===== src/rtl/smm_operand_loader.sv =====
// rtl/smm_operand_loader.sv - streams 18 elements into A/B, pulses SMM reset, waits LAT cycles, presents result
module smm_operand_loader #(
    parameter int BW  = 8,
    parameter int LAT = 9
) (
    input  logic          clk,
    input  logic          rst_n,
    input  logic          in_valid,
    input  logic [BW-1:0] in_data,
    output logic          in_ready,
    output logic [BW-1:0] A [3][3],
    output logic [BW-1:0] B [3][3],
    output logic          smm_rst_n,
    output logic          res_valid,
    input  logic          res_ready,
    output logic          busy
);

    typedef enum logic [1:0] {
        LOAD  = 2'd0,
        CLEAR = 2'd1,
        RUN   = 2'd2,
        DONE  = 2'd3
    } state_t;

    localparam logic [7:0] RUN_INIT = 8'(LAT - 1);
    localparam logic [4:0] LAST_K   = 5'd17;

    state_t     state;
    state_t     state_nxt;
    logic [4:0] k;
    logic [7:0] run_cnt;
    logic       accept;
    logic       last_elem;

    assign accept    = in_valid && in_ready;
    assign last_elem = accept && (k == LAST_K);

    always_ff @(posedge clk or negedge rst_n) begin
        if (!rst_n) begin
            state <= LOAD;
        end else begin
            state <= state_nxt;
        end
    end

    always_comb begin
        state_nxt = state;
        case (state)
            LOAD:    if (last_elem) state_nxt = CLEAR;
            CLEAR:   state_nxt = RUN;
            RUN:     if (run_cnt == 8'd0) state_nxt = DONE;
            DONE:    if (res_ready) state_nxt = LOAD;
            default: state_nxt = LOAD;
        endcase
    end

    always_comb begin
        in_ready  = (state == LOAD);
        busy      = (state != LOAD);
        res_valid = (state == DONE);
        smm_rst_n = rst_n && (state != CLEAR);
    end

    always_ff @(posedge clk or negedge rst_n) begin
        if (!rst_n) begin
            k <= 5'd0;
        end else if (accept) begin
            k <= last_elem ? 5'd0 : k + 5'd1;
        end
    end

    // Loaded while the SMM is held in reset so RUN counts exactly LAT cycles.
    always_ff @(posedge clk or negedge rst_n) begin
        if (!rst_n) begin
            run_cnt <= 8'd0;
        end else if (state == CLEAR) begin
            run_cnt <= RUN_INIT;
        end else if (state == RUN && run_cnt != 8'd0) begin
            run_cnt <= run_cnt - 8'd1;
        end
    end

    // accept implies LOAD, so the operands stay frozen for the whole multiply.
    always_ff @(posedge clk or negedge rst_n) begin
        if (!rst_n) begin
            for (int i = 0; i < 3; i++) begin
                for (int j = 0; j < 3; j++) begin
                    A[i][j] <= '0;
                    B[i][j] <= '0;
                end
            end
        end else if (accept) begin
            for (int i = 0; i < 3; i++) begin
                for (int j = 0; j < 3; j++) begin
                    if (k == 5'(3 * i + j)) A[i][j] <= in_data;
                    if (k == 5'(9 + 3 * i + j)) B[i][j] <= in_data;
                end
            end
        end
    end

endmodule

===== config.mk =====
export PLATFORM = asap7
export DESIGN_NAME = smm_operand_loader
export DESIGN_NICKNAME = d
export VERILOG_FILES = /design/src/rtl/smm_operand_loader.sv
export SDC_FILE = /design/constraint.sdc
export NUM_CORES = 1
export LEC_CHECK = 0
export BUFFER_PORTS_ARGS = -buffer_cell BUFx2_ASAP7_75t_R
export CORE_UTILIZATION = 60
export CORNER = TC
export CTS_CLUSTER_DIAMETER = 30
export DETAILED_ROUTE_END_ITERATION = 8
export PLACE_DENSITY = 0.94
export SETUP_SLACK_MARGIN = 15.0
export SLEW_MARGIN = 10
export SYNTH_ARGS = -nofsm -noshare
export SYNTH_HDL_FRONTEND = slang
export SYNTH_SLANG_ARGS = --single-unit
export TNS_END_PERCENT = 10

===== constraint.sdc =====
# times in ps, capacitances in fF
create_clock -name clk -period 400 [get_ports clk]
set_input_delay 0 -clock clk [delete_from_list [all_inputs] [get_ports clk]]
set_output_delay 0 -clock clk [all_outputs]
set_load 1 [all_outputs]

======== Yosys cells after proc, flatten, opt, wreduce, memory -nomap -nowiden ========
Index checks and enable logic that the tools add are counted.
storage, ports and cells
  register bits after elaboration ......... 159
  input port bits ......................... 12
  output and inout port bits .............. 148
operators by class
  add/sub/neg operators ................... 2
  equality and inequality tests ........... 24
  mux-type cells .......................... 7
  reduce and logical (&&, ||, !) cells .... 29
operator list
  cell                   count
  $eq A5 B4 Y1 const B   8
  $reduce_and A2 Y1      18
  $eq A5 B3 Y1 const B   4
  $mux W8                2
  $eq A5 B2 Y1 const B   2
  $eq A5 B5 Y1 const B   2
  $logic_not A8 Y1       1
  $pmux W2 S4            1
  $reduce_bool A8 Y1     1
  $sub A8 B1 Y8 const B  1
  $mux W2                3
  $ne A2 B1 Y1 const B   3
  $add A5 B1 Y5 const B  1
  $eq A5 B1 Y1 const B   1
  $logic_not A5 Y1       1
  $mux W5                1
  $eq A2 B2 Y1 const B   2
  $logic_and A1 B1 Y1    4
  $reduce_bool A2 Y1     2
  $reduce_and A3 Y1      1
  $eq A2 B1 Y1 const B   1
  $logic_not A2 Y1       1
  $ne A2 B2 Y1 const B   1

======== Logic depth before layout (Yosys ltp) ========
Gate-level depths: netlist of the first run.
  word-level depth ........................ 5
  gate-level depth with buffers ........... 8
  gate-level depth less buffers ........... 4

======== Least setup slack after synthesis of the first run ========
No wires, ideal clock.
  kind .................................... reg2reg
  start ................................... register run_cnt[0]
  end ..................................... register run_cnt[2]
  library setup time ...................... 21.3 ps
  data arrival time ....................... 246.3 ps
  data required time ...................... 378.7 ps
  setup slack ............................. 132.5 ps
  stages on the path, launching flop included .. 7
  buffers on the path ..................... 2
  clock period less this slack ............ 267.5 ps
  cells stage by stage .................... DFFASRHQNx1 -> BUFx6f -> AND4x1 -> BUFx6f -> AOI211x1 -> NAND3x1 -> AO32x2
between the ends
  cells in the longest elaborated chain, start to end .. 3
  elaborated cells on any way between the ends .. 6
  classes of those cells .................. 1 x add/sub; 2 x mux; 3 x reduce/logical
RTL lines
  item                                                        RTL line  RTL
  start, declared                                             32        logic [7:0] run_cnt;
  start signal, assigned                                      80        run_cnt <= run_cnt - 8'd1;
  $sub A8 B1 Y8 / $reduce_bool A8 Y1 (equally long branches)  80, 79
  $mux W8 / $logic_and A1 B1 Y1 (equally long branches)       79        end else if (state == RUN && run_cnt != 8'd0) begin
  $mux W8 / $reduce_bool A2 Y1 (equally long branches)        --
Parallel ways exist; a longest one is shown, timed or not. The select of a mux whose other input is x is not followed.
A chain may end at the register's enable or synchronous reset.

======== Final worst setup path of the first run ========
  start ................................... register state[0]
  end ..................................... register B[41] (netlist bit)
between the ends
  cells in the longest elaborated chain, start to end .. 3
RTL lines
  item                           RTL line  RTL
  start, declared                29        state_t state;
  start signal, assigned         43        state <= state_nxt;
  $logic_not A2 Y1               59        in_ready = (state == LOAD);
  $logic_and A1 B1 Y1            36        assign accept = in_valid && in_ready;
  $reduce_and A2 Y1 (no line)    --
  end signal, assigned by index  97        if (k == 5'(9 + 3 * i + j)) B[i][j] <= in_data;
  end, declared                  12        output logic [BW-1:0] B [3][3],
Every way passes these cells.

==> results.py, run 1 <==
metrics = {
    "clock_tree": {
        "cts_root_buf": "BUFx4",
        "cts_setup_buffers": 0,
        "clock_latency_ps": 85,
        "path_clk_slew_ps": 16,
        "clockBufferDepth": 2,
        "cts_sinks": 159,
        "cts_tree": "done",
        "numCtsBuffers": 17,
        "htreeDepth": 4,
        "ctsResizeCount": 0,
    },
    "routing": {
        "via_per_inst": 6.55,
        "wl_per_cell_um": 2.00,
        "first_pass_iters": 4,
        "vias": 7722,
        "route.detailed.drc": 0,
        "drt_wl_total_mm": 2.36,
        "m4_wirelength_um": 305,
        "wl_m2_um": 752,
        "drtIter0Drc": 314,
        "ant_nets": 0,
        "m3WireLength_mm": 1.20,
    },
    "floorplanning": {
        "fp.dieH_um": 15.5,
        "die_area_um2": 239,
        "die_w_um": 15.5,
        "row_count": 49,
        "core_area_um2": 177,
        "start_util_pct": 61.3,
        "io_pins": 160,
    },
    "synth": {
        "synth-adder-area-share_pct": 0,
        "yosysWarnings": 1,
        "synth_compound_area_share_pct": 14.7,
        "synthXorXnorAreaFrac_pct": 0.443,
        "synth_ff_type": "DFFASRHQNx1",
        "synth.most_common_cell": "DFFASRHQNx1",
        "yosys-top-cells-count": "159 x DFFASRHQNx1, 156 x INVx1, 78 x NOR2x1, 77 x NAND2x1, 75 x AO21x1",
        "ys_top_cells_by_area": "DFFASRHQNx1 55%, OA21x2 6.4%, INVx1 6.3%",
        "synth.distinct_cells": 30,
        "synth_comb_area_leader": "simple AND/OR/NAND/NOR gates",
        "synth_simple_gate_area_share_pct": 18.1,
        "seq_area_frac_synth_pct": 55.5,
        "async_flop_share_pct": 100,
        "ys_ff_latch": 159,
        "yosysTopAreaCell": "DFFASRHQNx1",
        "synth.top_cell.area_share_pct": 55.5,
        "syn_inst": 740,
        "synth.cell_area_um2": 109,
        "synth.avg_cell_area_um2": 0.147,
    },
    "setup_path": {
        "required_ps": 476,
        "timing.rr.start": "state[0]",
        "crit_path_start_kind": "flip-flop",
        "path_max_fanout": 16,
        "critPathArrivalTime_ps": 412,
        "reg2reg_depth": 4,
        "r2r_end": "B[41]",
        "reg2reg_slack_ps": 63,
        "endpoint_kind": "flip-flop",
        "worstSetupPathType": "reg2reg",
    },
    "sta": {
        "worst_slew_pin_slew_ps": 247,
        "tns_ps": 0,
        "hold_viol": 0,
        "final_max_slew_viol_count": 0,
        "setup_viol": 0,
        "fmax_ghz": 2.97,
        "period_share_pct": 84.2,
        "layout_min_cycle_time_ps": 337,
        "relSlewSlack_pct": 22.8,
        "rsz0062_at_grt": "no",
        "fin_skew_ps": 5.91,
    },
    "pwr": {
        "power_frac_seq_pct": 43.8,
        "switching_share_pct": 32.6,
        "p_leak_nw": 107,
        "cell_internal_pwr_w": 0.00124,
        "power.share.clock_pct": 22.4,
        "power_switching_w": 0.000602,
        "cellPowerDensity_nw_per_um2": 13800,
        "ir_drop_mv": 4.53,
        "comb_power_share_pct": 33.9,
    },
    "global_routing": {
        "grt_first_pass_wirelength_mm": 3.67,
        "grt_pass1_vias": 6922,
        "grtUsageTotal_pct": 12.0,
        "overflow": 0,
        "grt_start_max_net_pins": 115,
    },
    "cells_and_area": {
        "instances_no_fill": 1179,
        "area_delta_synth_final_pct": 22.6,
        "antenna_cells": 0,
        "drive_above_1_share_pct": 31.2,
        "layout.nets": 1081,
    },
    "run": {
        "drv_cap": 0,
    },
    "placed_design": {
        "io_buffers": 159,
        "dp.cells": 1104,
        "gp_congestion": 0.599,
        "dp_hpwl_mm": 1.52,
    },
    "worst_hold_path": {
        "hp-class": "in2reg",
        "hp-start": "in_data[6]",
        "hold_path_depth": 6,
        "whs_endpoint": "B[6]",
    },
    "run_status": {
        "status": "completed",
    },
}
==> how the worst max path moves through the flow <==
stage	start	end	slack, ps
after detailed placement	k[1]	B[23]	73
after CTS	state[0]	B[41]	68
after global placement	k[1]	B[22]	80
final	state[0]	B[41]	63
after floorplan	run_cnt[0]	run_cnt[2]	132
after global routing	state[0]	B[41]	56
==> registers in the layout (all words and copies together) (netlist names) <==
signal / cells
A: 72
B: 72
k: 5
run_cnt: 8
state: 2
==> stage by stage <==
step	power, W	area (um^2)	utilization, %	worst slack [ps]	hold slack, ps
6_report	0.00184	133	75.2	63.1	4.58
5_1_grt	0.00190	133	75.2	55.6	0.704
4_1_cts	0.00184	133	75.1	67.8	1.64
3_5_place_dp	0.00142	125	70.5	72.5	16.4
3_3_place_gp	0.00141	125	70.5	79.9	15.7
2_1_floorplan	0.00123	116	-	132	-21.2
==> layer usage <==
layer	global-route usage (%)	vias to the layer above	part of all wire, %
M7	0	-	0
M6	0	0	0
M5	3.96	0	4.3
M4	3.13	129	13
M3	24.7	665	51
M2	27.4	4159	32
M1	-	2769	-
==> cell type report <==
| type | instances | area (um^2) |
|---|---|---|
| multi-input cells | 370 | 36.1 |
| repair buffers | 206 | 15.1 |
| clock inverters | 7 | 0.598 |
| well taps | 98 | 2.86 |
| flip-flops and latches | 159 | 60.3 |
| fillers | 861 | 44.0 |
| clock buffers | 24 | 4.48 |
| inverters | 156 | 6.82 |
| tie cells | 159 | 6.95 |
==> power by group through the flow <==
stage | Sequential, W | Combinational [W] | Clock, W
finish | 0.000808 | 0.000625 | 0.000413
global route | 0.000816 | 0.000657 | 0.000428
CTS | 0.000805 | 0.000623 | 0.000414
detailed placement | 0.000814 | 0.000611 | 0
global placement | 0.000813 | 0.000598 | 0
floorplan | 0.000772 | 0.000459 | 0
==> layout by cell type (no fill, tap or decap), types with 6 or more instances in the layout <==
cell / synthesis / routed
AND2x2: 7 / 7
AND3x1: 14 / 14
AND5x2: 6 / 6
AO21x1: 75 / 75
AO21x2: 9 / 9
BUFx10: 0 / 19
BUFx2: 18 / 204
DFFASRHQNx1: 159 / 159
INVx1: 156 / 156
NAND2x1: 77 / 77
NOR2x1: 78 / 78
OA21x2: 68 / 68
OR5x1: 9 / 9
TIEHIx1: 1 / 159
==> repair_timing <==
| action | in CTS | in global routing |
|---|---|---|
| hold buffers | 43 | 1 |
| endpoints found under the setup margin | 0 | 0 |
| endpoints found under the hold margin | 187 | 9 |
==> cells by family after synthesis <==
group,after synthesis
compound gates,163
xor+xnor,3
buf+inv,210
flops,159
other cells,1
simple gates,204
==> critical path, stage by stage (launching register included) <==
cell and delay (ps):
DFFASRHQNx1 96, AND4x1 72, AND4x1 99, NOR2x1 30, AO21x1 27
(Power assumes the default switching activity.)
==> run 2, diff against run 1 <==
- CORE_UTILIZATION: 60 -> 56
- PLACE_DENSITY: 0.94 -> 0.89
- clock period: 400 -> 350 ps (I/O delays scaled with it)
==> results.py, run 2 (same netlist as run 1, synthesis figures left out) <==
metrics = {
    "run_status": {
        "status": "completed",
    },
    "floorplanning": {
        "core_area_um2": 191,
        "io_pins": 160,
        "start_util_pct": 56.8,
        "row_count": 51,
        "die_area_um2": 254,
        "fp.dieH_um": 15.9,
        "die_w_um": 15.9,
    },
    "clock_tree": {
        "ctsHoldBuffers": 41,
        "cts_setup_buffers": 0,
        "ctsResizeCount": 0,
        "path_clk_slew_ps": 16,
        "cts_root_buf": "BUFx4",
        "clock_latency_ps": 84,
        "htreeDepth": 4,
        "clockBufferDepth": 2,
        "numCtsBuffers": 17,
        "cts_tree": "done",
        "cts_sinks": 159,
    },
    "cells_and_area": {
        "regArea_um2": 60.3,
        "drive_above_1_share_pct": 32.0,
        "area_delta_synth_final_pct": 24.2,
        "top_regs": "A x72, B x72, run_cnt x8",
        "layout.nets": 1094,
        "antenna_cells": 0,
        "multi_input_area_um2": 36.1,
        "fillers": 865,
        "layout_commonest_cell": "BUFx2",
        "final_cell_mix": "199 x BUFx2, 159 x DFFASRHQNx1, 159 x TIEHIx1",
        "final_core_util_pct": 70.6,
    },
    "setup_path": {
        "worstSetupPathType": "reg2reg",
        "endpoint_kind": "flip-flop",
        "critPathMaxStageDelay_ps": 80,
        "path_max_fanout": 16,
        "crit_chain": "AND4x1 > AND5x2 > NOR2x1 > AO21x1 > BUFx2",
        "crit_path_start_kind": "flip-flop",
        "reg2reg_slack_ps": 46,
        "critPathArrivalTime_ps": 380,
        "cp_slowest_cell": "DFFASRHQNx1",
        "required_ps": 427,
    },
    "global_routing": {
        "grt_first_pass_wirelength_mm": 3.54,
        "grtUsageTotal_pct": 11.1,
        "grt_start_max_net_pins": 62,
        "overflow": 0,
        "grt_pass1_vias": 6887,
    },
    "sta": {
        "final_max_slew_viol_count": 0,
        "hold_viol": 0,
        "tns_ps": 0,
        "layout_min_cycle_time_ps": 304,
        "relSlewSlack_pct": 27.1,
        "setup_viol": 0,
        "rsz0062_at_grt": "no",
        "worst_slew_pin_slew_ps": 233,
        "setup_ws_ps": 46.4,
        "period_share_pct": 86.7,
        "fmax_ghz": 3.29,
        "fin_skew_ps": 5.51,
    },
    "routing": {
        "route.detailed.drc": 0,
        "first_pass_iters": 4,
        "wl_per_cell_um": 1.92,
        "via_per_inst": 6.38,
        "vias": 7633,
        "drt_wl_total_mm": 2.29,
        "ant_nets": 0,
        "drtIter0Drc": 416,
    },
    "placed_design": {
        "dp_worst_setup_slack_ps": 66.9,
        "gp_congestion": 0.568,
        "io_buffers": 159,
        "dp_hpwl_mm": 1.55,
    },
    "worst_hold_path": {
        "hp-class": "in2reg",
    },
    "pwr": {
        "cellPowerDensity_nw_per_um2": 15700,
        "p_leak_nw": 110,
        "ir_drop_mv": 5.24,
        "power.total_w": 0.00212,
    },
    "run": {
        "drv_cap": 0,
    },
}
-- run 2: layout make-up --
class / count / share of cell area (%)
Clock buffer: 22 / 3.21
Clock inverter: 9 / 0.800
Inverter: 156 / 5.06
Multi-Input combinational cell: 370 / 26.7
Sequential cell: 159 / 44.7
Tap cell: 102 / 2.20
Tie cell: 159 / 5.16
Timing Repair Buffer: 219 / 12.1
-- run 2: worst max-delay path, delay by kind of cell (launching register included) --
family / cells / cell delay (ps)
and+or+nand+nor: 3 / 167
AOI/OAI and AO/OA: 1 / 25
DFF: 1 / 80
buffers and inverters: 1 / 19
-- run 2: path summary, 6_finish.rpt --
kind,cells past startpoint,end,from
min in group asynchronous,6,A[29],rst_n
max,5,B[68],state[1]
min,6,B[7],in_data[7]
max reg2reg,5,B[68],state[1]
max in group asynchronous,6,A[60],rst_n
min reg2reg,2,A[60],A[60]
-- run 2: report_power, final --
group | switching [W] | internal [W] | total (W) | leakage [nW]
logic | 0.000340 | 0.000392 | 0.000732 | 71.0
clock network | 0.000212 | 0.000268 | 0.000481 | 7.49
registers | 0.000144 | 0.000766 | 0.000910 | 31.1
total | 0.000696 | 0.00143 | 0.00212 | 110
-- run 2: stage by stage --
step	hold slack, ps	instances	cell area, um^2
after global routing	2.51	1196	135
after floorplan	-21.2	898	116
after CTS	0.922	1196	135
after global placement	16.7	1124	126
after detailed placement	16.4	1124	126
final	4.37	1196	135
-- run 2: per-layer routing --
layer	vias to the layer above	wire length (um)	global-route usage, %
M1	2795	-	-
M2	4073	717	25.5
M3	642	1150	22.5
M4	123	320	3.55
M5	0	102	3.15
M6	0	0	0
M7	-	0	0
==> run 3, diff against run 2 <==
- CTS_CLUSTER_DIAMETER: 30 -> not set
- RECOVER_POWER: not set -> 50
==> results.py, run 3 (same netlist as run 1, synthesis figures left out) <==
metrics = {
    "run_status": {
        "status": "completed",
    },
    "routing": {
        "m4_wirelength_um": 317,
        "vias": 7683,
        "drt_wl_total_mm": 2.30,
        "wl_m2_um": 722,
        "m3WireLength_mm": 1.16,
        "first_pass_iters": 4,
        "ant_nets": 0,
        "drtIter0Drc": 394,
        "via_per_inst": 6.42,
        "route.detailed.drc": 0,
        "wl_per_cell_um": 1.92,
    },
    "global_routing": {
        "grt_pass1_vias": 6887,
        "overflow": 0,
        "grtUsageTotal_pct": 11.1,
        "grt_start_max_net_pins": 62,
        "grt_first_pass_wirelength_mm": 3.54,
    },
    "clock_tree": {
        "ctsHoldBuffers": 41,
        "cts_root_buf": "BUFx4",
        "path_clk_slew_ps": 16,
        "numCtsBuffers": 17,
        "clock_latency_ps": 84,
        "cts_sinks": 159,
        "cts_tree": "done",
        "cts_setup_buffers": 0,
        "clockBufferDepth": 2,
        "ctsResizeCount": 0,
        "htreeDepth": 4,
    },
    "cells_and_area": {
        "layout.nets": 1094,
        "area_delta_synth_final_pct": 24.1,
        "antenna_cells": 0,
        "final_cell_mix": "201 x BUFx2, 159 x DFFASRHQNx1, 159 x TIEHIx1",
        "top_regs": "A x72, B x72, run_cnt x8",
        "drive_above_1_share_pct": 32.0,
        "layout_commonest_cell": "BUFx2",
    },
    "worst_hold_path": {
        "hp-class": "in2reg",
    },
    "pwr": {
        "cell_internal_pwr_w": 0.00143,
        "switching_share_pct": 32.8,
        "power_switching_w": 0.000696,
        "power_frac_seq_pct": 42.9,
        "power.total_w": 0.00212,
        "p_leak_nw": 109,
        "cellPowerDensity_nw_per_um2": 15800,
        "comb_power_share_pct": 34.5,
        "ir_drop_mv": 5.25,
        "power.share.clock_pct": 22.7,
    },
    "floorplanning": {
        "start_util_pct": 56.8,
        "die_area_um2": 254,
        "die_w_um": 15.9,
        "fp.dieH_um": 15.9,
        "io_pins": 160,
        "row_count": 51,
        "core_area_um2": 191,
    },
    "sta": {
        "final_max_slew_viol_count": 0,
        "relSlewSlack_pct": 15.0,
        "layout_min_cycle_time_ps": 305,
        "period_share_pct": 87.2,
        "setup_viol": 0,
        "tns_ps": 0,
        "fmax_ghz": 3.28,
        "hold_viol": 0,
        "rsz0062_at_grt": "no",
        "fin_skew_ps": 5.32,
        "worst_slew_pin_slew_ps": 272,
    },
    "setup_path": {
        "endpoint_kind": "flip-flop",
        "worstSetupPathType": "reg2reg",
        "required_ps": 426,
        "critPathArrivalTime_ps": 382,
        "path_max_fanout": 16,
        "crit_path_start_kind": "flip-flop",
    },
    "run": {
        "drv_cap": 0,
    },
    "placed_design": {
        "io_buffers": 159,
        "dp_hpwl_mm": 1.55,
        "gp_congestion": 0.568,
    },
}
## run 3: changes by cell type in the layout (fill, tap and decap cells not counted)
cell    before  now
BUFx6f       2    0
BUFx2      199  201
## run 3: path summary, 6_finish.rpt
path,start,endpoint,slack [ps],cells after the start
setup / recovery,state[1],B[68],45,5
hold / removal,in_data[7],B[7],4,6
setup reg to reg,state[1],B[68],45,5
hold reg to reg,A[60],A[60],70,2
max in group asynchronous,rst_n,B[63],228,6
min in group asynchronous,rst_n,run_cnt[3],44,6
## run 3: final cells by class
type | instances | area [um^2]
Clock inverter | 9 | 1.08
Clock buffer | 22 | 4.33
Timing Repair Buffer | 219 | 16.2
Fill cell | 869 | 56.4
Inverter | 156 | 6.82
Tie cell | 159 | 6.95
Sequential cell | 159 | 60.3
Tap cell | 102 | 2.97
Multi-Input combinational cell | 370 | 36.1
## run 3: power groups by stage
stage                     Combinational, W  Clock [W]  Sequential [W]
after detailed placement          0.000720          0        0.000919
after global routing              0.000769   0.000498        0.000920
final                             0.000732   0.000481        0.000910
after global placement            0.000707          0        0.000918
after CTS                         0.000733   0.000482        0.000908
after floorplan                   0.000524          0        0.000883
## run 3: layer usage
metal	part of all wire, %	GRT usage, %	vias to the layer above
M2	31	25.5	4129
M6	0	0	0
M7	0	0	-
M5	4.3	3.15	0
M3	50	22.5	652
M1	-	-	2795
M4	14	3.55	107
## run 3: worst max-delay path, stage by stage (launching register included)
cell and delay (ps):
DFFASRHQNx1 80, AND4x1 70, AND5x2 79, NOR2x1 20
AO21x1 25, BUFx2 19
## run 3: stage by stage
step                      utilization [%]  cells  hold WS, ps  worst slack [ps]  area [um^2]
final                                70.5   1196         4.10              44.7          135
after global routing                 70.5   1196         2.51              36.4          135
after CTS                            70.6   1196        0.922              49.9          135
after detailed placement             66.2   1124         16.4              66.9          126
after global placement               66.2   1124         16.7              72.3          126
after floorplan                         -    898        -21.2              82.5          116
